File: src/rtl/qoi_pix_decoder.sv
// QOI-style byte stream to {r,g,b} pixel decoder with an internal colour index table.
// Latency: pixel valid the cycle after an op's last byte; one byte or one pixel per cycle.
// Backpressure: pix_ready low holds the pixel and blocks input; en low freezes all handshakes.
module qoi_pix_decoder #(
    parameter int CW    = 4,
    parameter int IDX_W = 6
) (
    input  logic            clk,
    input  logic            rst_n,
    input  logic            en,
    input  logic            start,
    input  logic [7:0]      in_data,
    input  logic            in_valid,
    output logic            in_ready,
    output logic [3*CW-1:0] pix_data,
    output logic            pix_valid,
    input  logic            pix_ready,
    output logic            done,
    output logic            busy
);
    localparam int PW    = 3 * CW;
    localparam int DEPTH = 1 << IDX_W;
    localparam int LIT_B = (PW + 7) / 8;

    typedef enum logic [2:0] {S_IDLE, S_OP, S_ARG, S_EMIT, S_RUN, S_DONE} state_t;

    state_t          state, state_nx;
    logic [PW-1:0]   prev, pix_r;
    logic [PW-1:0]   index_tbl [DEPTH];
    logic [PW-9:0]   lit_acc;
    logic [1:0]      arg_cnt;
    logic            arg_rgb;
    logic [5:0]      luma_g;
    logic [5:0]      run_cnt;

    logic            go, in_fire, pix_fire, arg_last;
    logic [PW-1:0]   lit_nx, diff_pix, luma_pix;
    logic [9:0]      dg, dr, db;

    // Deltas are carried in 10-bit two's complement; keeping the low CW bits gives the wrap.
    function automatic logic [CW-1:0] add_d(input logic [CW-1:0] c, input logic [9:0] d);
        logic [9:0] s;
        s = 10'(c) + d;
        return s[CW-1:0];
    endfunction

    function automatic logic [IDX_W-1:0] hash(input logic [PW-1:0] p);
        logic [11:0] s;
        s = 12'(p[PW-1 -: CW]) * 12'd3 + 12'(p[2*CW-1 -: CW]) * 12'd5 + 12'(p[CW-1:0]) * 12'd7;
        return s[IDX_W-1:0];
    endfunction

    assign go       = en & start;
    assign in_fire  = in_valid & in_ready;
    assign pix_fire = pix_valid & pix_ready;
    assign arg_last = !arg_rgb || (arg_cnt == 2'(LIT_B - 1));
    assign lit_nx   = {lit_acc, in_data};

    always_comb begin
        dg       = 10'({4'b0, luma_g}) - 10'd32;
        dr       = dg + 10'({6'b0, in_data[7:4]}) - 10'd8;
        db       = dg + 10'({6'b0, in_data[3:0]}) - 10'd8;
        luma_pix = {add_d(prev[PW-1 -: CW], dr), add_d(prev[2*CW-1 -: CW], dg),
                    add_d(prev[CW-1:0], db)};
        diff_pix = {add_d(prev[PW-1 -: CW],   10'({8'b0, in_data[5:4]}) - 10'd2),
                    add_d(prev[2*CW-1 -: CW], 10'({8'b0, in_data[3:2]}) - 10'd2),
                    add_d(prev[CW-1:0],       10'({8'b0, in_data[1:0]}) - 10'd2)};
    end

    always_ff @(posedge clk or negedge rst_n) begin
        if (!rst_n) state <= S_IDLE;
        else        state <= state_nx;
    end

    always_comb begin
        state_nx = state;
        if (go) begin
            state_nx = S_OP;
        end else begin
            case (state)
                S_OP: if (in_fire) begin
                    if (in_data == 8'hFE)          state_nx = S_ARG;
                    else if (in_data == 8'hFF)     state_nx = S_DONE;
                    else if (in_data[7:6] == 2'b11) state_nx = S_RUN;
                    else if (in_data[7:6] == 2'b10) state_nx = S_ARG;
                    else                           state_nx = S_EMIT;
                end
                S_ARG:  if (in_fire && arg_last) state_nx = S_EMIT;
                S_EMIT: if (pix_fire) state_nx = S_OP;
                S_RUN:  if (pix_fire && run_cnt == 6'd1) state_nx = S_OP;
                default: state_nx = state;
            endcase
        end
    end

    always_comb begin
        in_ready  = en && (state == S_OP || state == S_ARG);
        pix_valid = en && (state == S_EMIT || state == S_RUN);
        pix_data  = pix_r;
        done      = (state == S_DONE);
        busy      = (state != S_IDLE) && (state != S_DONE);
    end

    always_ff @(posedge clk or negedge rst_n) begin
        if (!rst_n) begin
            prev    <= '0;
            pix_r   <= '0;
            lit_acc <= '0;
            arg_cnt <= '0;
            arg_rgb <= 1'b0;
            luma_g  <= '0;
            run_cnt <= '0;
            for (int i = 0; i < DEPTH; i++) index_tbl[i] <= '0;
        end else if (go) begin
            prev    <= '0;
            pix_r   <= '0;
            arg_cnt <= '0;
            run_cnt <= '0;
            for (int i = 0; i < DEPTH; i++) index_tbl[i] <= '0;
        end else begin
            if (in_fire && state == S_OP) begin
                arg_cnt <= '0;
                if (in_data == 8'hFE) begin
                    arg_rgb <= 1'b1;
                end else if (in_data == 8'hFF) begin
                    arg_rgb <= 1'b0;
                end else if (in_data[7:6] == 2'b11) begin
                    run_cnt <= in_data[5:0] + 6'd1;
                    pix_r   <= prev;
                end else if (in_data[7:6] == 2'b10) begin
                    arg_rgb <= 1'b0;
                    luma_g  <= in_data[5:0];
                end else if (in_data[6]) begin
                    pix_r <= diff_pix;
                end else begin
                    pix_r <= index_tbl[in_data[IDX_W-1:0]];
                end
            end
            if (in_fire && state == S_ARG) begin
                if (arg_rgb) begin
                    lit_acc <= lit_nx[PW-9:0];
                    arg_cnt <= arg_cnt + 2'd1;
                    if (arg_last) pix_r <= lit_nx;
                end else begin
                    pix_r <= luma_pix;
                end
            end
            if (pix_fire) begin
                prev                  <= pix_r;
                index_tbl[hash(pix_r)] <= pix_r;
                if (state == S_RUN) run_cnt <= run_cnt - 6'd1;
            end
        end
    end
endmodule

File: config.mk
export PLATFORM = asap7
export DESIGN_NAME = qoi_pix_decoder
export DESIGN_NICKNAME = d
export VERILOG_FILES = /design/src/rtl/qoi_pix_decoder.sv
export SDC_FILE = /design/constraint.sdc
export NUM_CORES = 1
export LEC_CHECK = 0
export BUFFER_PORTS_ARGS = -buffer_cell BUFx4_ASAP7_75t_R
export CAP_MARGIN = 20
export CELL_PAD_IN_SITES_DETAIL_PLACEMENT = 1
export CELL_PAD_IN_SITES_GLOBAL_PLACEMENT = 1
export CORE_AREA = 1.2 1.2 32 38.3
export CORNER = WC
export DETAILED_ROUTE_END_ITERATION = 16
export DIE_AREA = 0 0 33.2 39.5
export HOLD_SLACK_MARGIN = 15.0
export PLACE_DENSITY_LB_ADDON = 0.1
export SLEW_MARGIN = 5
export SYNTH_ARGS = -nofsm -noshare
export SYNTH_HDL_FRONTEND = slang
export SYNTH_SLANG_ARGS = --single-unit
File: constraint.sdc
# times in ps, capacitances in fF
create_clock -name clk -period 2570 [get_ports clk]
set_input_delay 385.5 -clock clk [delete_from_list [all_inputs] [get_ports clk]]
set_output_delay 385.5 -clock clk [all_outputs]
set_load 2 [all_outputs]
File: asap7_excerpts/config.mk
# Excerpt of asap7/config.mk
# A value set with ?= is a default, which the design's own settings replace.
export DONT_USE_CELLS          = *x1p*_ASAP7* *xp*_ASAP7*
export DONT_USE_CELLS          += SDF* ICG*
export IO_PLACER_H             ?= M4
export IO_PLACER_V             ?= M5
export PLACE_DENSITY ?= 0.60
export MIN_ROUTING_LAYER       ?= M2
export MIN_CLK_ROUTING_LAYER   ?= M4
export MAX_ROUTING_LAYER       ?= M7
File: asap7_excerpts/tech.lef
# Excerpt of asap7/lef/asap7_tech_1x_201209.lef
LAYER M2
  TYPE ROUTING ;
  DIRECTION HORIZONTAL ;
  WIDTH 0.018 ;
  PITCH 0.045 0.036 ;
END M2
LAYER M3
  TYPE ROUTING ;
  DIRECTION VERTICAL ;
  PITCH 0.036 ;
  WIDTH 0.018 ;
END M3
LAYER M4
  TYPE ROUTING ;
  DIRECTION HORIZONTAL ;
  PITCH 0.048 ;
  WIDTH 0.024 ;
END M4
LAYER M5
  TYPE ROUTING ;
  DIRECTION VERTICAL ;
  PITCH 0.048 ;
  WIDTH 0.024 ;
END M5
LAYER M6
  TYPE ROUTING ;
  DIRECTION HORIZONTAL ;
  PITCH 0.064 ;
  WIDTH 0.032 ;
END M6
LAYER M7
  TYPE ROUTING ;
  DIRECTION VERTICAL ;
  PITCH 0.064 ;
  WIDTH 0.032 ;
  TYPE ROUTING ;
  DIRECTION VERTICAL ;
END M7
# Excerpt of asap7/lef/asap7sc7p5t_28_R_1x_220121a.lef
SITE asap7sc7p5t
  CLASS CORE ;
  SIZE 0.054 BY 0.270 ;
END asap7sc7p5t
File: asap7_excerpts/setRC.tcl
# Excerpt of asap7/setRC.tcl
# kohm/um and fF/um, for estimates until the routed wires are extracted.
set_layer_rc -layer M2 -resistance 4.62311E-02 -capacitance 1.84542E-01
set_layer_rc -layer M3 -resistance 3.63251E-02 -capacitance 1.53955E-01
set_layer_rc -layer M4 -resistance 2.03083E-02 -capacitance 1.89434E-01
set_layer_rc -layer M5 -resistance 1.93005E-02 -capacitance 1.71593E-01
set_layer_rc -layer M6 -resistance 1.18619E-02 -capacitance 1.76146E-01
set_layer_rc -layer M7 -resistance 1.25311E-02 -capacitance 1.47030E-01
set_wire_rc -signal -resistance 3.23151E-02 -capacitance 1.73323E-01
set_wire_rc -clock -resistance 5.13971E-02 -capacitance 1.44549E-01
File: asap7_excerpts/cells.lib
/* An excerpt, not the whole library; the values are those that the flow read. Cells: for some kinds
   of gate, the type with the most instances after synthesis (run 1). Some cells of the worst setup
   path after layout (run 1) are included. Delay tables are given for some arcs of that path. Units
   and nominal conditions, the same in each file, are given once. Everything else is left out. */
/* asap7/lib/NLDM/asap7sc7p5t_INVBUF_RVT_SS_nldm_220122.lib.gz */
library (asap7sc7p5t_INVBUF_RVT_SS_nldm_211120) {
  delay_model : table_lookup;
  capacitive_load_unit (1,ff);
  leakage_power_unit : "1pW";
  time_unit : "1ps";
  voltage_unit : "1V";
  nom_temperature : 100;
  nom_voltage : 0.63;
  operating_conditions (PVT_0P63V_100C) {
    process : 1;
    temperature : 100;
    voltage : 0.63;
  }
  cell (INVx1_ASAP7_75t_R) {
    area : 0.04374;
    leakage_power () {
      value : 707.158;
    }
    pin (Y) {
      direction : output;
      function : "!A";
    }
    pin (A) {
      direction : input;
      capacitance : 0.578766;
    }
  }
}
/* asap7/lib/NLDM/asap7sc7p5t_OA_RVT_SS_nldm_211120.lib.gz */
library (asap7sc7p5t_OA_RVT_SS_nldm_211120) {
  lu_table_template (delay_template_7x7_x1) {
    variable_1 : input_net_transition;
    variable_2 : total_output_net_capacitance;
  }
  cell (OAI21x1_ASAP7_75t_R) {
    area : 0.11664;
    pin (Y) {
      direction : output;
      function : "(!A1 * !A2) + (!B)";
      timing () {
        related_pin : "A2";
        timing_sense : negative_unate;
        timing_type : combinational;
        cell_fall (delay_template_7x7_x1) {
          index_1 ("5, 10, 20, 40, 80, 160, 320");
          index_2 ("0.72, 1.44, 2.88, 5.76, 11.52, 23.04, 46.08");
          values ( \
            "10.9472, 14.1369, 20.4552, 33.0275, 58.1278, 108.28, 208.552", \
            "12.3579, 15.5577, 21.8697, 34.47, 59.5622, 109.704, 209.95", \
            "14.9205, 18.25, 24.5321, 37.1609, 62.2959, 112.46, 212.663", \
            "18.8855, 22.7291, 29.7873, 42.5537, 67.5374, 117.713, 217.985", \
            "24.6344, 29.6402, 38.1555, 52.697, 78.3975, 128.618, 228.891", \
            "32.2809, 39.1273, 50.472, 68.7485, 98.4103, 150.549, 250.888", \
            "42.4295, 51.7722, 67.3985, 91.4847, 128.525, 189.659, 293.727" \
          );
        }
      }
    }
    pin (A1) {
      direction : input;
      capacitance : 1.02824;
    }
    pin (A2) {
      direction : input;
      capacitance : 0.874367;
    }
    pin (B) {
      direction : input;
      capacitance : 1.16756;
    }
  }
  cell (OAI22x1_ASAP7_75t_R) {
    area : 0.1458;
    leakage_power () {
      value : 2409.13;
    }
    pin (Y) {
      direction : output;
      function : "(!A1 * !A2) + (!B1 * !B2)";
    }
    pin (A1) {
      direction : input;
      capacitance : 0.986373;
    }
    pin (A2) {
      direction : input;
      capacitance : 1.12479;
    }
    pin (B1) {
      direction : input;
      capacitance : 0.900174;
    }
    pin (B2) {
      direction : input;
      capacitance : 1.03847;
    }
  }
}
/* asap7/lib/NLDM/asap7sc7p5t_SEQ_RVT_SS_nldm_220123.lib */
library (asap7sc7p5t_SEQ_RVT_SS_nldm_220123) {
  cell (DFFASRHQNx1_ASAP7_75t_R) {
    area : 0.37908;
    leakage_power () {
      value : 4004.39;
    }
    pin (QN) {
      direction : output;
      function : "IQN";
    }
    pin (CLK) {
      direction : input;
      capacitance : 0.433982;
    }
    pin (D) {
      direction : input;
      capacitance : 0.527811;
    }
    pin (RESETN) {
      direction : input;
      capacitance : 0.704025;
    }
    pin (SETN) {
      direction : input;
      capacitance : 1.02641;
    }
    ff (IQN,IQNN) {
      clear : "!SETN";
      clocked_on : "CLK";
      next_state : "!D";
      preset : "!RESETN";
    }
  }
}
/* asap7/lib/NLDM/asap7sc7p5t_SIMPLE_RVT_SS_nldm_211120.lib.gz */
library (asap7sc7p5t_SIMPLE_RVT_SS_nldm_211120) {
  lu_table_template (delay_template_7x7_x1) {
    variable_1 : input_net_transition;
    variable_2 : total_output_net_capacitance;
  }
  cell (NAND2x1_ASAP7_75t_R) {
    area : 0.08748;
    leakage_power () {
      value : 1019.9;
    }
    pin (Y) {
      direction : output;
      function : "(!A) + (!B)";
    }
    pin (A) {
      direction : input;
      capacitance : 0.924899;
    }
    pin (B) {
      direction : input;
      capacitance : 0.924444;
    }
  }
  cell (OR3x1_ASAP7_75t_R) {
    area : 0.08748;
    pin (Y) {
      direction : output;
      function : "(A) + (B) + (C)";
      timing () {
        related_pin : "C";
        timing_sense : positive_unate;
        timing_type : combinational;
        cell_fall (delay_template_7x7_x1) {
          index_1 ("5, 10, 20, 40, 80, 160, 320");
          index_2 ("0.72, 1.44, 2.88, 5.76, 11.52, 23.04, 46.08");
          values ( \
            "43.1336, 48.6578, 57.6897, 73.1781, 101.795, 157.706, 269.092", \
            "44.2832, 49.8127, 58.8612, 74.3498, 102.966, 158.86, 270.26", \
            "46.2898, 51.8108, 60.8392, 76.32, 104.954, 160.882, 272.265", \
            "49.9615, 55.4759, 64.4735, 79.9924, 108.598, 164.506, 275.89", \
            "55.8616, 61.5917, 70.8082, 86.4769, 115.17, 171.063, 282.463", \
            "63.9555, 70.0792, 79.7669, 95.8531, 124.937, 181.136, 292.48", \
            "75.9836, 82.5547, 92.858, 109.67, 139.301, 195.703, 307.468" \
          );
        }
      }
    }
    pin (A) {
      direction : input;
      capacitance : 0.549179;
    }
    pin (B) {
      direction : input;
      capacitance : 0.510903;
    }
    pin (C) {
      direction : input;
      capacitance : 0.511424;
    }
  }
}
# The excerpt's cells in the synthesized netlist (run 1)
[synth_cells_by_type]
columns = ["lib_cell", "count", "area_um2"]
rows = [
  ["DFFASRHQNx1", 812, 307.813],
  ["OAI22x1", 771, 112.412],
  ["NAND2x1", 330, 28.868],
  ["INVx1", 258, 11.285],
  ["OAI21x1", 119, 13.880],
  ["OR3x1", 90, 7.873],
  ["other types (42)", 1515, 160.016],
  ["total", 3895, 642.147],
]

# Worst setup path after layout (run 1), arc by arc
# Loads are pin plus wire capacitance. Wire resistance can move a delay away from a plain table lookup.
[layout_path_start]
path_type = "register -> register"
launch_clock_arrival_ps = 148.8
[layout_arcs]
columns = ["lib_cell", "arc", "edges", "wire_delay_in_ps", "input_transition_ps", "load_cap_fF", "arc_delay_ps", "t_out_ps"]
rows = [
  ["DFFASRHQNx1", "CLK -> QN", "rise -> rise", 0.0, 24.2, 9.48, 150.7, 299.5],
  ["FAx1", "A -> SN", "rise -> rise", 1.3, 157.7, 2.09, 124.7, 425.5],
  ["XNOR2x2", "A -> Y", "rise -> fall", 0.3, 128.8, 2.19, 81.6, 507.4],
  ["FAx1", "B -> CON", "fall -> rise", 0.2, 24.9, 1.88, 52.0, 559.6],
  ["FAx1", "CON -> SN", "rise -> fall", 0.0, 95.6, 1.74, 46.1, 605.7],
  ["FAx1", "A -> SN", "fall -> rise", 0.1, 90.1, 4.43, 175.1, 780.9],
  ["NOR2x2", "A -> Y", "rise -> fall", 0.5, 219.1, 3.38, 64.4, 845.9],
  ["FAx1", "CI -> CON", "fall -> rise", 0.2, 65.9, 0.76, 45.7, 891.8],
  ["INVx1", "A -> Y", "rise -> fall", 0.1, 65.5, 1.56, 29.9, 921.7],
  ["FAx1", "CI -> CON", "fall -> rise", 0.1, 31.8, 0.85, 37.3, 959.2],
  ["XOR2x2", "A -> Y", "rise -> fall", 0.0, 69.7, 2.49, 57.5, 1016.7],
  ["OR3x1", "C -> Y", "fall -> fall", 0.4, 24.9, 3.55, 65.2, 1082.3],
  ["AOI21x1", "A1 -> Y", "fall -> rise", 0.3, 50.6, 1.29, 27.5, 1110.1],
  ["OR3x1", "B -> Y", "rise -> rise", 0.1, 50.3, 10.25, 93.8, 1204.0],
  ["BUFx2", "A -> Y", "rise -> rise", 2.0, 157.9, 26.81, 135.0, 1341.0],
  ["AO211x2", "A2 -> Y", "rise -> rise", 15.2, 218.0, 17.28, 133.3, 1489.5],
  ["OAI21x1", "A2 -> Y", "rise -> fall", 5.9, 141.5, 13.62, 102.6, 1597.9],
  ["OAI22x1", "B1 -> Y", "fall -> rise", 1.6, 162.2, 0.80, 41.5, 1641.0],
]
[layout_path_end]
arrival_time_ps = 1641.1
t_required_ps = 2672.7
setup_slack_ps = 1031.5

==> results of run 1 <==
-- cells by family (layout without fill, tap and decap cells) --
| kind of cell | after synthesis | in the layout | share of synthesized area, % |
|---|---|---|---|
| adders and majority gates | 27 | 27 | 0.858 |
| other | 1 | 812 | 0.00681 |
| buffers and inverters | 729 | 480 | 8.06 |
| and+or+nand+nor | 749 | 749 | 10.5 |
| AOI/OAI and AO/OA | 1529 | 1529 | 31.5 |
| xor gates and xnor gates | 48 | 48 | 1.20 |
| DFF | 812 | 812 | 47.9 |
-- state kept, by name, indices dropped and copies added (netlist names) --
register,count
run_cnt,6
index_tbl,768
arg_rgb,1
prev,12
luma_g,4
arg_cnt,2
pix_data,12
lit_acc,4
state,3
-- final timing paths --
path / endpoint / slack, ps / depth (start not counted)
setup / recovery: index_tbl[88] / 1032 / 16
hold / removal: index_tbl[699] / 82 / 1
setup reg to reg: index_tbl[88] / 1032 / 16
min in group asynchronous: index_tbl[556] / 240 / 1
hold reg to reg: index_tbl[699] / 82 / 1
max in group asynchronous: index_tbl[243] / 1636 / 5
-- area by class of cell --
class,count,share of cell area (%)
repair buffers,136,2.00
inverters,261,1.70
multi-input cells,2353,41.5
well taps,341,1.46
clock inverters,17,0.255
clock buffers,66,2.57
flip-flops and latches,812,45.3
tie cells,812,5.22
-- per-layer routing --
layer | part of all wire (%) | GRT usage, %
M3 | 52 | 35.0
M5 | 2.6 | 2.84
M4 | 13 | 3.59
M7 | 0 | 0
M6 | 0 | 0
M2 | 32 | 37.7
-- cell usage in the layout (no fill, tap or decap), types with 11 or more instances in the layout --
master                   instances
OA21x2_ASAP7_75t_R              57
XNOR2x2_ASAP7_75t_R             32
BUFx5_ASAP7_75t_R               33
AO211x2_ASAP7_75t_R             32
NOR2x1_ASAP7_75t_R              19
AOI22x1_ASAP7_75t_R             11
BUFx2_ASAP7_75t_R               56
OA211x2_ASAP7_75t_R            231
XOR2x2_ASAP7_75t_R              14
AND2x2_ASAP7_75t_R             158
BUFx4_ASAP7_75t_R               26
BUFx3_ASAP7_75t_R               14
AO221x1_ASAP7_75t_R             15
OAI21x1_ASAP7_75t_R            119
OAI22x1_ASAP7_75t_R            771
OR3x1_ASAP7_75t_R               90
AO33x2_ASAP7_75t_R              28
AO21x1_ASAP7_75t_R             184
FAx1_ASAP7_75t_R                27
AO222x2_ASAP7_75t_R             12
OR4x1_ASAP7_75t_R               52
AO32x1_ASAP7_75t_R              13
BUFx16f_ASAP7_75t_R             43
AOI21x1_ASAP7_75t_R             15
AO22x1_ASAP7_75t_R              18
BUFx8_ASAP7_75t_R               13
NAND2x1_ASAP7_75t_R            330
AND3x1_ASAP7_75t_R              46
INVx1_ASAP7_75t_R              257
OR2x2_ASAP7_75t_R               25
TIEHIx1_ASAP7_75t_R            812
DFFASRHQNx1_ASAP7_75t_R        812
-- through the flow --
step,cells,setup slack [ps]
after CTS,4797,1052
after detailed placement,4714,1070
after global placement,4714,1070
after global routing,4798,986
final,4798,1032
after floorplan,4706,1376
-- critical path, stage by stage (launching register included) --
cell	delay [ps]
DFFASRHQNx1_ASAP7_75t_R	151
FAx1_ASAP7_75t_R	125
XNOR2x2_ASAP7_75t_R	82
FAx1_ASAP7_75t_R	98
FAx1_ASAP7_75t_R	175
NOR2x2_ASAP7_75t_R	64
FAx1_ASAP7_75t_R	46
INVx1_ASAP7_75t_R	30
FAx1_ASAP7_75t_R	37
XOR2x2_ASAP7_75t_R	57
OR3x1_ASAP7_75t_R	65
AOI21x1_ASAP7_75t_R	27
OR3x1_ASAP7_75t_R	94
BUFx2_ASAP7_75t_R	135
AO211x2_ASAP7_75t_R	133
OAI21x1_ASAP7_75t_R	103
OAI22x1_ASAP7_75t_R	42
-- power by group through the flow --
stage               combinational (mW)  clock [mW]  sequential [mW]
floorplan                        0.442           0            0.189
finish                           0.513       0.220            0.189
global placement                 0.498           0            0.193
detailed placement               0.500           0            0.193
global route                     0.522       0.229            0.190
CTS                              0.502       0.220            0.189
==> Flow_metrics.wiki, run 1 <==
{| class="wikitable"
! Metric !! Value
|-
| Final antenna-violating net count || 0
|-
| Clk slew on worst S/H paths || between 20 and 25 ps
|-
| Area of combinational cells with multiple inputs || 283 um^2
|-
| Detailed-route DRC error count || 0
|-
| Post-synth top flop || DFFASRHQNx1_ASAP7_75t_R
|-
| Worst setup path start || pix_data[0]
|-
| Reg power frac || approximately a fifth
|-
| Root cell of the clock tree || BUFx8_ASAP7_75t_R
|-
| Number of global-route vias before repair || between 30000 and 40000
|-
| Worst supply voltage drop on vdd || ~4300 uV
|-
| Clock power frac || 23.9%
|-
| Routed length on M3 || 9.55 mm
|-
| Actual slew at the worst max-slew pin || between 200 and 300 ps
|-
| Cells taking the most area after synthesis || DFFASRHQNx1_ASAP7_75t_R (48%), OAI22x1_ASAP7_75t_R (18%), NAND2x1_ASAP7_75t_R (4.5%), OA211x2_ASAP7_75t_R (4.2%), BUFx3_ASAP7_75t_R (2.8%)
|-
| Number of buffers added by the clock tree synthesis step || 46
|-
| Row cnt || 136
|-
| Post-Place Cell Area || 661 um^2
|-
| Register area share after synthesis || 47.9%
|-
| HP Start || index_tbl[699]
|-
| Synthesis warning total || 1
|-
| Final Hold Vio Count || 0
|-
| H-tree lvl count || 2
|-
| Detailed placer's ending HPWL || ~12 mm
|-
| NetSw || 0.510 mW
|-
| Sum of negative setup slack || 0 ps
|-
| Async SR Flop Fraction || 100%
|-
| Commonest cells in the synthesized netlist || DFFASRHQNx1_ASAP7_75t_R (812), OAI22x1_ASAP7_75t_R (771), NAND2x1_ASAP7_75t_R (330), INVx1_ASAP7_75t_R (258), OA211x2_ASAP7_75t_R (231)
|-
| Cell with the most instances after synthesis || DFFASRHQNx1_ASAP7_75t_R
|-
| Routability congestion estimate from global placement || between 0.6 and 0.7
|-
| Post-detailed-route via-to-cell ratio || about 9.4
|-
| Cell taking the most area after synthesis || DFFASRHQNx1_ASAP7_75t_R
|-
| Starting density of the core || 56.9%
|-
| Cell Int Power || 0.406 mW
|-
| Max Buffers Root-to-Sink || 3
|-
| Relative contribution of combinational cells to total power || about 56%
|-
| Reported max-cap violation count || 0
|-
| Number of flip-flops and latches in the synthesized netlist || 812
|-
| Number of pins exceeding their max-slew limit in the final report || 0
|-
| First-pass GRT wire length || about 26 mm
|-
| Arrival time worst endpoint || 1641 ps
|-
| M2 wire length || 5.75 mm
|-
| Setup Skew || 18.0 ps
|-
| Setup repair after global routing missed its margin || no
|-
| Largest net degree at the start of global routing || 81
|-
| Crit Reg-Reg Startpoint || pix_data[0]
|-
| CP Max Fanout || 22
|-
| Final period demand of the worst path || 1538 ps
|-
| Area delta synth->final || 5.93%
|-
| Count of antenna diodes in the layout || 0
|-
| Util after Layout || 60.3%
|-
| Post-DR wirelength/cell || around 3.8 um
|-
| Setup-failing EPs final || 0
|-
| Area used by sequential logic in the layout || 308 um^2
|-
| WHS || 82.1 ps
|-
| Path type of the worst setup path || reg -> reg
|-
| Area share of the largest cell type after synthesis || 47.9%
|-
| Worst min path class || reg -> reg
|-
| Cell variety after synth || between 40 and 50
|-
| Power per Cell Area || 1360 mW/mm^2
|-
| Standard cell core area || 0.00113 mm^2
|-
| Sw Ratio || 55.3%
|-
| Global-route congestion overflow total || 0
|-
| Run status || finished clean
|-
| Power consumption || 0.923 mW
|-
| Fraction of layout instances using a drive strength above 1 || 18.6%
|-
| CTS resizes || 0
|-
| Full die area || 0.00131 mm^2
|-
| Required time of the worst setup path || 2673 ps
|-
| Gr usage total || 16.2%
|-
| Lkg Pwr || 6170 nW
|-
| Die boundary width || 33.2 um
|-
| Port Buffers || 29
|-
| # fillers || 7388
|-
| Clock latency at the later pin of the worst-skew pair || about 150 ps
|-
| Total number of clock tree sinks || 812
|-
| F_max || 650 MHz
|-
| Number of buffers inserted to repair setup after CTS || 0
|-
| Type of origin of the critical path || register
|-
| Syn avg cell area || between 0.15 and 0.2 um^2
|-
| Post-route standard cell area excluding fillers || 680 um^2
|-
| Post-detailed-routing wire length || 18.2 mm
|-
| Fin nets || about 4500
|-
| Synth Cell Area || 642 um^2
|-
| Slew headroom || 16.8%
|-
| Drt first pass iters || 5
|-
| Post-Syn Instances || 3895
|-
| Hold-fix buffers at CTS || 0
|-
| Critical Path End Type || register
|-
| Total I/O pin count || 30
|-
| Fin crit share || 59.9%
|-
| Die height || between 30 and 40 um
|-
| Routed length on M4 || 2.45 mm
|-
| Total number of vias || 45246
|-
| TritonCTS clock tree || built
|-
| Iteration-0 DRC count of the detailed router || approximately 1400
|}
Note: power is estimated with default switching activity, not from simulation.
==> run 2, diff against run 1 <==
CORE_AREA = 1.2 1.2 32.8 39.3   (was 1.2 1.2 32 38.3)
DIE_AREA = 0 0 34 40.5   (was 0 0 33.2 39.5)
clock period = 1600 ps   (was 2570 ps; I/O delays follow)
==> run 2 against run 1 <==
  * Count of clock-buffer cells in the layout is 3 higher
  * First-iteration DRC count decreased by 5.1%
  * Final cell count decreased by 0.19%
  * Non-clock buffer count down 13
  * Wire length increased by 1.1%
  * Clock power rose by 56%
  * Worst hold slack gained 0.89 ps
  * Sequential power rose by 60%
  * Clock skew is 0.055 ps higher
  * Global-route usage down 0.56 points
  * Critical path type unchanged
==> Flow_metrics.wiki, run 2 (synthesized netlist as in run 1, its figures left out) <==
{| class="wikitable"
! Metric !! Value
|-
| Run status || finished clean
|-
| Fin crit share || 90.5%
|-
| Crit path largest cell delay || around 150 ps
|-
| TritonCTS clock tree || built
|-
| Post-DR wirelength/cell || 3.85 um
|-
| Actual slew at the worst max-slew pin || 282 ps
|-
| Starting density of the core || 53.9%
|-
| Flop2flop setup slack || between 150 and 200 ps
|-
| Post-detailed-routing wire length || 18.4 mm
|-
| First-pass GRT wire length || approximately 26 mm
|-
| Hold-fix buffers at CTS || 0
|-
| CP delay by family, top || adder cells
|-
| Critical Path End Type || register
|-
| CP Max Fanout || 23
|-
| Clk slew on worst S/H paths || 25 ps
|-
| Clock latency at the later pin of the worst-skew pair || 152 ps
|-
| Largest net degree at the start of global routing || 87
|-
| Most numerous cell on the critical path || FAx1_ASAP7_75t_R
|-
| Final antenna-violating net count || 0
|-
| Most frequent cells in the layout || DFFASRHQNx1_ASAP7_75t_R (812), TIEHIx1_ASAP7_75t_R (812), OAI22x1_ASAP7_75t_R (771), NAND2x1_ASAP7_75t_R (330), INVx1_ASAP7_75t_R (257)
|-
| Row cnt || 140
|-
| Post-detailed-route via-to-cell ratio || 9.41
|-
| Largest register FFs || 768
|-
| Setup slack after layout || approximately 150 ps
|-
| Total number of vias || 45058
|-
| Critical-path cell list || FAx1, XNOR2x2, FAx1, FAx1, BUFx2, NOR2x2, FAx1, INVx1, FAx1, XOR2x2, OR3x1, AND3x1, OA21x2, BUFx2, OR4x1, OAI21x1, OAI22x1
|-
| Iteration-0 DRC count of the detailed router || between 1000 and 1500
|-
| Top reg by flops || index_tbl
|-
| CTS resizes || 0
|-
| Total number of clock tree sinks || 812
|-
| Max Buffers Root-to-Sink || 3
|-
| Area delta synth->final || 5.62%
|-
| Arrival time worst endpoint || 1547 ps
|-
| Count of antenna diodes in the layout || 0
|-
| Number of buffers added by the clock tree synthesis step || 45
|-
| Drt first pass iters || 4
|-
| Standard cell core area || 0.00119 mm^2
|-
| Power per Cell Area || 2190 mW/mm^2
|-
| Die height || 40.5 um
|-
| Number of pins exceeding their max-slew limit in the final report || 0
|-
| Number of global-route vias before repair || 38468
|-
| Number of buffers inserted to repair setup after CTS || 0
|-
| Slew headroom || a little under an eighth
|-
| Critical Path Slowest Stage Cell || DFFASRHQNx1_ASAP7_75t_R
|-
| Die boundary width || 34 um
|-
| Root cell of the clock tree || BUFx8_ASAP7_75t_R
|-
| Cell count after placement || 4712
|-
| Lkg Pwr || 6120 nW
|-
| Setup-failing EPs final || 0
|-
| Global-route congestion overflow total || 0
|-
| F_max || 691 MHz
|-
| Dpl ws || 192 ps
|-
| Setup Skew || roughly 18 ps
|-
| Gr usage total || 15.6%
|-
| Final period demand of the worst path || around 1400 ps
|-
| Sum of negative setup slack || 0 ps
|-
| Type of origin of the critical path || register
|-
| Fraction of layout instances using a drive strength above 1 || 18.3%
|-
| Worst min path class || reg -> reg
|-
| Fin nets || 4449
|-
| Detailed placer's ending HPWL || roughly 12 mm
|-
| Reported max-cap violation count || 0
|-
| WHS || 83.0 ps
|-
| Setup repair after global routing missed its margin || no
|-
| Number of standard cells in the layout, taps in and fillers out || about 4800
|-
| Routability congestion estimate from global placement || 0.626
|-
| Number of buffer and inverter instances along the worst setup path || 3
|-
| Full die area || about 0.0014 mm^2
|-
| Detailed-route DRC error count || 0
|-
| Final Hold Vio Count || 0
|-
| Path type of the worst setup path || reg -> reg
|-
| Port Buffers || 29
|-
| H-tree lvl count || 2
|-
| Total I/O pin count || 30
|-
| Required time of the worst setup path || 1698 ps
|-
| Worst supply voltage drop on vdd || 3710 uV
|}
-- run 2: area by class of cell --
cell class                 instances  area, um^2
fill                            7613         514
sequential                       812         308
multi-input combinational       2353         283
tie                              812        35.5
clock buffer                      69        17.2
timing repair buffer             123        12.6
inverter                         261        11.6
tap                              351        10.2
clock inverter                     8       0.714
-- run 2: power breakdown --
group	total [mW]	switching (mW)	leakage (nW)	internal (mW)
Sequential	0.303	0.0192	1460	0.282
Combinational	0.843	0.639	4280	0.200
Clock	0.343	0.165	376	0.177
-- run 2: path summary, 6_finish.rpt --
kind,start,end,depth (start not counted)
worst min register to register,index_tbl[659],index_tbl[659],1
worst max register to register,pix_data[0],index_tbl[575],17
max in group asynchronous,rst_n,index_tbl[356],4
worst max-delay path,pix_data[0],index_tbl[575],17
worst min-delay path,index_tbl[659],index_tbl[659],1
min in group asynchronous,rst_n,index_tbl[267],1
-- run 2: through the flow --
stage	area (um^2)	utilization (%)	power (mW)
4_1_cts	678	56.9	1.47
3_3_place_gp	660	55.4	1.09
3_5_place_dp	660	55.4	1.13
5_1_grt	678	56.9	1.52
2_1_floorplan	678	-	1.01
6_report	678	56.9	1.49
-- run 2: metal layers --
metal	global-route usage [%]	up-vias	wire [um]
M1	-	14247	-
M4	3.92	270	2360
M5	2.56	12	442
M3	33.2	3559	9530
M2	36.5	26960	6030
M6	0.0895	10	15
M7	0.291	-	40
-- run 2: worst register-to-register path, delay by kind of cell, from the launching register on --
family	cells	stage delay (ps)
buffers and inverters	3	187
AO/OA/AOI/OAI	3	279
adder cells (fa/ha/maj)	5	373
flip-flops	1	146
AND/OR/NAND/NOR	4	268
XOR/XNOR	2	146
==> run 3, diff against run 2 <==
CORE_AREA = 1.2 1.2 35.8 42.9   (was 1.2 1.2 32.8 39.3)
DIE_AREA = 0 0 37 44.1   (was 0 0 34 40.5)
==> run 3 against run 2 <==
  * Global-route usage decreased by 1.9 points
  * Design area increased by 0.49%
  * Count of clock-buffer cells in the layout increased by 3
  * Total power decreased by 1.8%
  * Worst setup slack improved by 37 ps
  * Utilization decreased by 9.1 points
  * Critical path depth decreased by 1
  * Worst hold slack got worse by 0.34 ps
  * Clock power increased by 5.8%
  * Highest routed layer is now M5
==> Flow_metrics.wiki, run 3 (synthesized netlist as in run 1, its figures left out) <==
{| class="wikitable"
! Metric !! Value
|-
| Run status || finished clean
|-
| Reg power frac || 20.6%
|-
| Routed length on M3 || 10.2 mm
|-
| Arrival time worst endpoint || between 1500 and 2000 ps
|-
| Critical Path Slowest Stage Cell || OR4x1_ASAP7_75t_R
|-
| Lkg Pwr || just over 6000 nW
|-
| Area delta synth->final || 6.14%
|-
| Routed length on M4 || 1.75 mm
|-
| Fin nets || 4465
|-
| Post-detailed-route via-to-cell ratio || 9.34
|-
| Type of origin of the critical path || register
|-
| Cell Int Power || 0.651 mW
|-
| Die height || about 44 um
|-
| Total number of clock tree sinks || 812
|-
| Total I/O pin count || 30
|-
| Relative contribution of combinational cells to total power || 54.5%
|-
| Count of antenna diodes in the layout || 0
|-
| CP Max Fanout || 32
|-
| Drt first pass iters || 4
|-
| # fillers || ~8400
|-
| Number of buffers added by the clock tree synthesis step || 47
|-
| Worst min path class || reg -> reg
|-
| Most frequent cells in the layout || DFFASRHQNx1_ASAP7_75t_R (812), TIEHIx1_ASAP7_75t_R (812), OAI22x1_ASAP7_75t_R (771), NAND2x1_ASAP7_75t_R (330), INVx1_ASAP7_75t_R (256)
|-
| Clock power frac || 24.9%
|-
| Final Hold Vio Count || 0
|-
| NetSw || ~0.8 mW
|-
| Final antenna-violating net count || 0
|-
| Hold-fix buffers at CTS || 0
|-
| Largest net degree at the start of global routing || 90
|-
| Critical Path End Type || register
|-
| Row cnt || 153
|-
| Post-detailed-routing wire length || 19.2 mm
|-
| Setup-failing EPs final || 0
|-
| Highest layer used for signal routing || M5
|-
| Crit Reg-Reg Startpoint || pix_data[0]
|-
| Post-Place Cell Area || approximately 660 um^2
|-
| Worst supply voltage drop on vdd || between 3000 and 4000 uV
|-
| Fin crit share || 88.2%
|-
| Routability congestion estimate from global placement || 0.611
|-
| Actual slew at the worst max-slew pin || 299 ps
|-
| Total number of vias || 45248
|-
| First-pass GRT wire length || roughly 27 mm
|-
| TritonCTS clock tree || built
|-
| Required time of the worst setup path || 1701 ps
|-
| Gr usage total || 13.8%
|-
| Fraction of layout instances using a drive strength above 1 || a little under a fifth
|-
| Critical-path cell list || FAx1, XNOR2x2, FAx1, FAx1, BUFx2, NOR2x2, FAx1, INVx1, FAx1, XOR2x2, OR3x1, NAND3x1, AND3x2, OR4x1, OAI21x1, OAI22x1
|-
| CTS resizes || 0
|-
| Timing endpoint of the critical path || index_tbl[524]
|-
| Starting density of the core || 45.0%
|-
| Die boundary width || 37 um
|-
| Global-route congestion overflow total || 0
|-
| Clk slew on worst S/H paths || 24 ps
|-
| Iteration-0 DRC count of the detailed router || 1269
|-
| Number of pins exceeding their max-slew limit in the final report || 0
|-
| Sum of negative setup slack || 0 ps
|-
| Crit path largest cell delay || between 150 and 200 ps
|-
| Power per Cell Area || 2140 mW/mm^2
|-
| Number of buffers inserted to repair setup after CTS || 0
|-
| Flop2flop setup slack || 189 ps
|-
| Setup repair after global routing missed its margin || no
|-
| Root cell of the clock tree || BUFx8_ASAP7_75t_R
|-
| Slew headroom || under 10%
|-
| Sw Ratio || 55.0%
|-
| Post-route standard cell area excluding fillers || 682 um^2
|-
| Full die area || approximately 0.0016 mm^2
|-
| Largest register FFs || approximately 770
|-
| Top reg by flops || index_tbl
|-
| Most numerous cell on the critical path || FAx1_ASAP7_75t_R
|-
| Util after Layout || a little under half
|-
| Path type of the worst setup path || reg -> reg
|-
| F_max || 709 MHz
|-
| Clock latency at the later pin of the worst-skew pair || roughly 150 ps
|-
| Detailed placer's ending HPWL || 12.3 mm
|-
| Reported max-cap violation count || 0
|-
| Detailed-route DRC error count || 0
|-
| Number of global-route vias before repair || 38547
|-
| Post-DR wirelength/cell || 3.96 um
|-
| Setup Skew || 19.8 ps
|-
| H-tree lvl count || 2
|-
| M2 wire length || ~6.9 mm
|-
| Standard cell core area || 0.00143 mm^2
|-
| Area used by sequential logic in the layout || 308 um^2
|-
| Final period demand of the worst path || 1411 ps
|-
| Depth of the most critical reg-to-reg path || 16
|-
| Worst setup path start || pix_data[0]
|-
| Max Buffers Root-to-Sink || 3
|-
| WHS || 82.6 ps
|-
| Power consumption || 1.46 mW
|-
| Port Buffers || 29
|-
| Worst reg2reg endpoint || index_tbl[524]
|-
| Area of combinational cells with multiple inputs || 283 um^2
|}
-- run 3: cell count changes in the layout (fill, tap and decap cells not counted), moves of 2 or more --
cell,delta
BUFx16f_ASAP7_75t_R,+2
BUFx5_ASAP7_75t_R,-8
INVx4_ASAP7_75t_R,+2
BUFx3_ASAP7_75t_R,+6
BUFx6f_ASAP7_75t_R,-2
BUFx2_ASAP7_75t_R,+14
BUFx8_ASAP7_75t_R,+4
INVx3_ASAP7_75t_R,+4
-- run 3: power by group through the flow --
stage,clock network [mW],logic (mW),registers [mW]
after floorplan,0,0.707,0.302
after global placement,0,0.786,0.308
after detailed placement,0,0.787,0.308
after CTS,0.366,0.789,0.302
after global routing,0.381,0.817,0.303
final,0.363,0.797,0.302
-- run 3: stage by stage --
step                      cells  setup WS, ps
after floorplan            4706           406
after global placement     4758           238
after detailed placement   4758           224
after CTS                  4845           209
after global routing       4845           160
final                      4845           189
-- run 3: worst min path at each step --
| stage | startpoint | cells past startpoint | endpoint | slack [ps] |
|---|---|---|---|---|
| 3_5_place_dp | index_tbl[175] | 1 | index_tbl[175] | 83 |
| 6_report | index_tbl[101] | 1 | index_tbl[101] | 83 |
| 2_1_floorplan | index_tbl[683] | 1 | index_tbl[683] | 79 |
| 4_1_cts | rst_n | 1 | index_tbl[639] | 82 |
| 5_1_grt | rst_n | 1 | index_tbl[639] | 80 |
| 3_3_place_gp | index_tbl[391] | 1 | index_tbl[391] | 83 |
-- run 3: worst max-delay path, delay by kind of cell, from the launching register on --
family | cells | cell delay, ps
compound gates | 2 | 170
buf+inv | 2 | 85
xor+xnor | 2 | 137
fa+ha+maj | 5 | 375
flops | 1 | 147
simple gates | 5 | 423
-- run 3: layout make-up --
class | instances | area share, %
sequential | 812 | 45.2
timing repair buffer | 137 | 1.94
clock buffer | 72 | 2.71
tie | 812 | 5.21
multi-input combinational | 2353 | 41.4
clock inverter | 15 | 0.184
inverter | 261 | 1.70
tap | 383 | 1.64
-- run 3: layer usage --
layer | global-route usage, % | vias to the layer above
M7 | 0 | -
M6 | 0 | 0
M5 | 1.79 | 0
M4 | 2.59 | 200
M3 | 30.1 | 2921
M2 | 32.4 | 27839
M1 | - | 14288
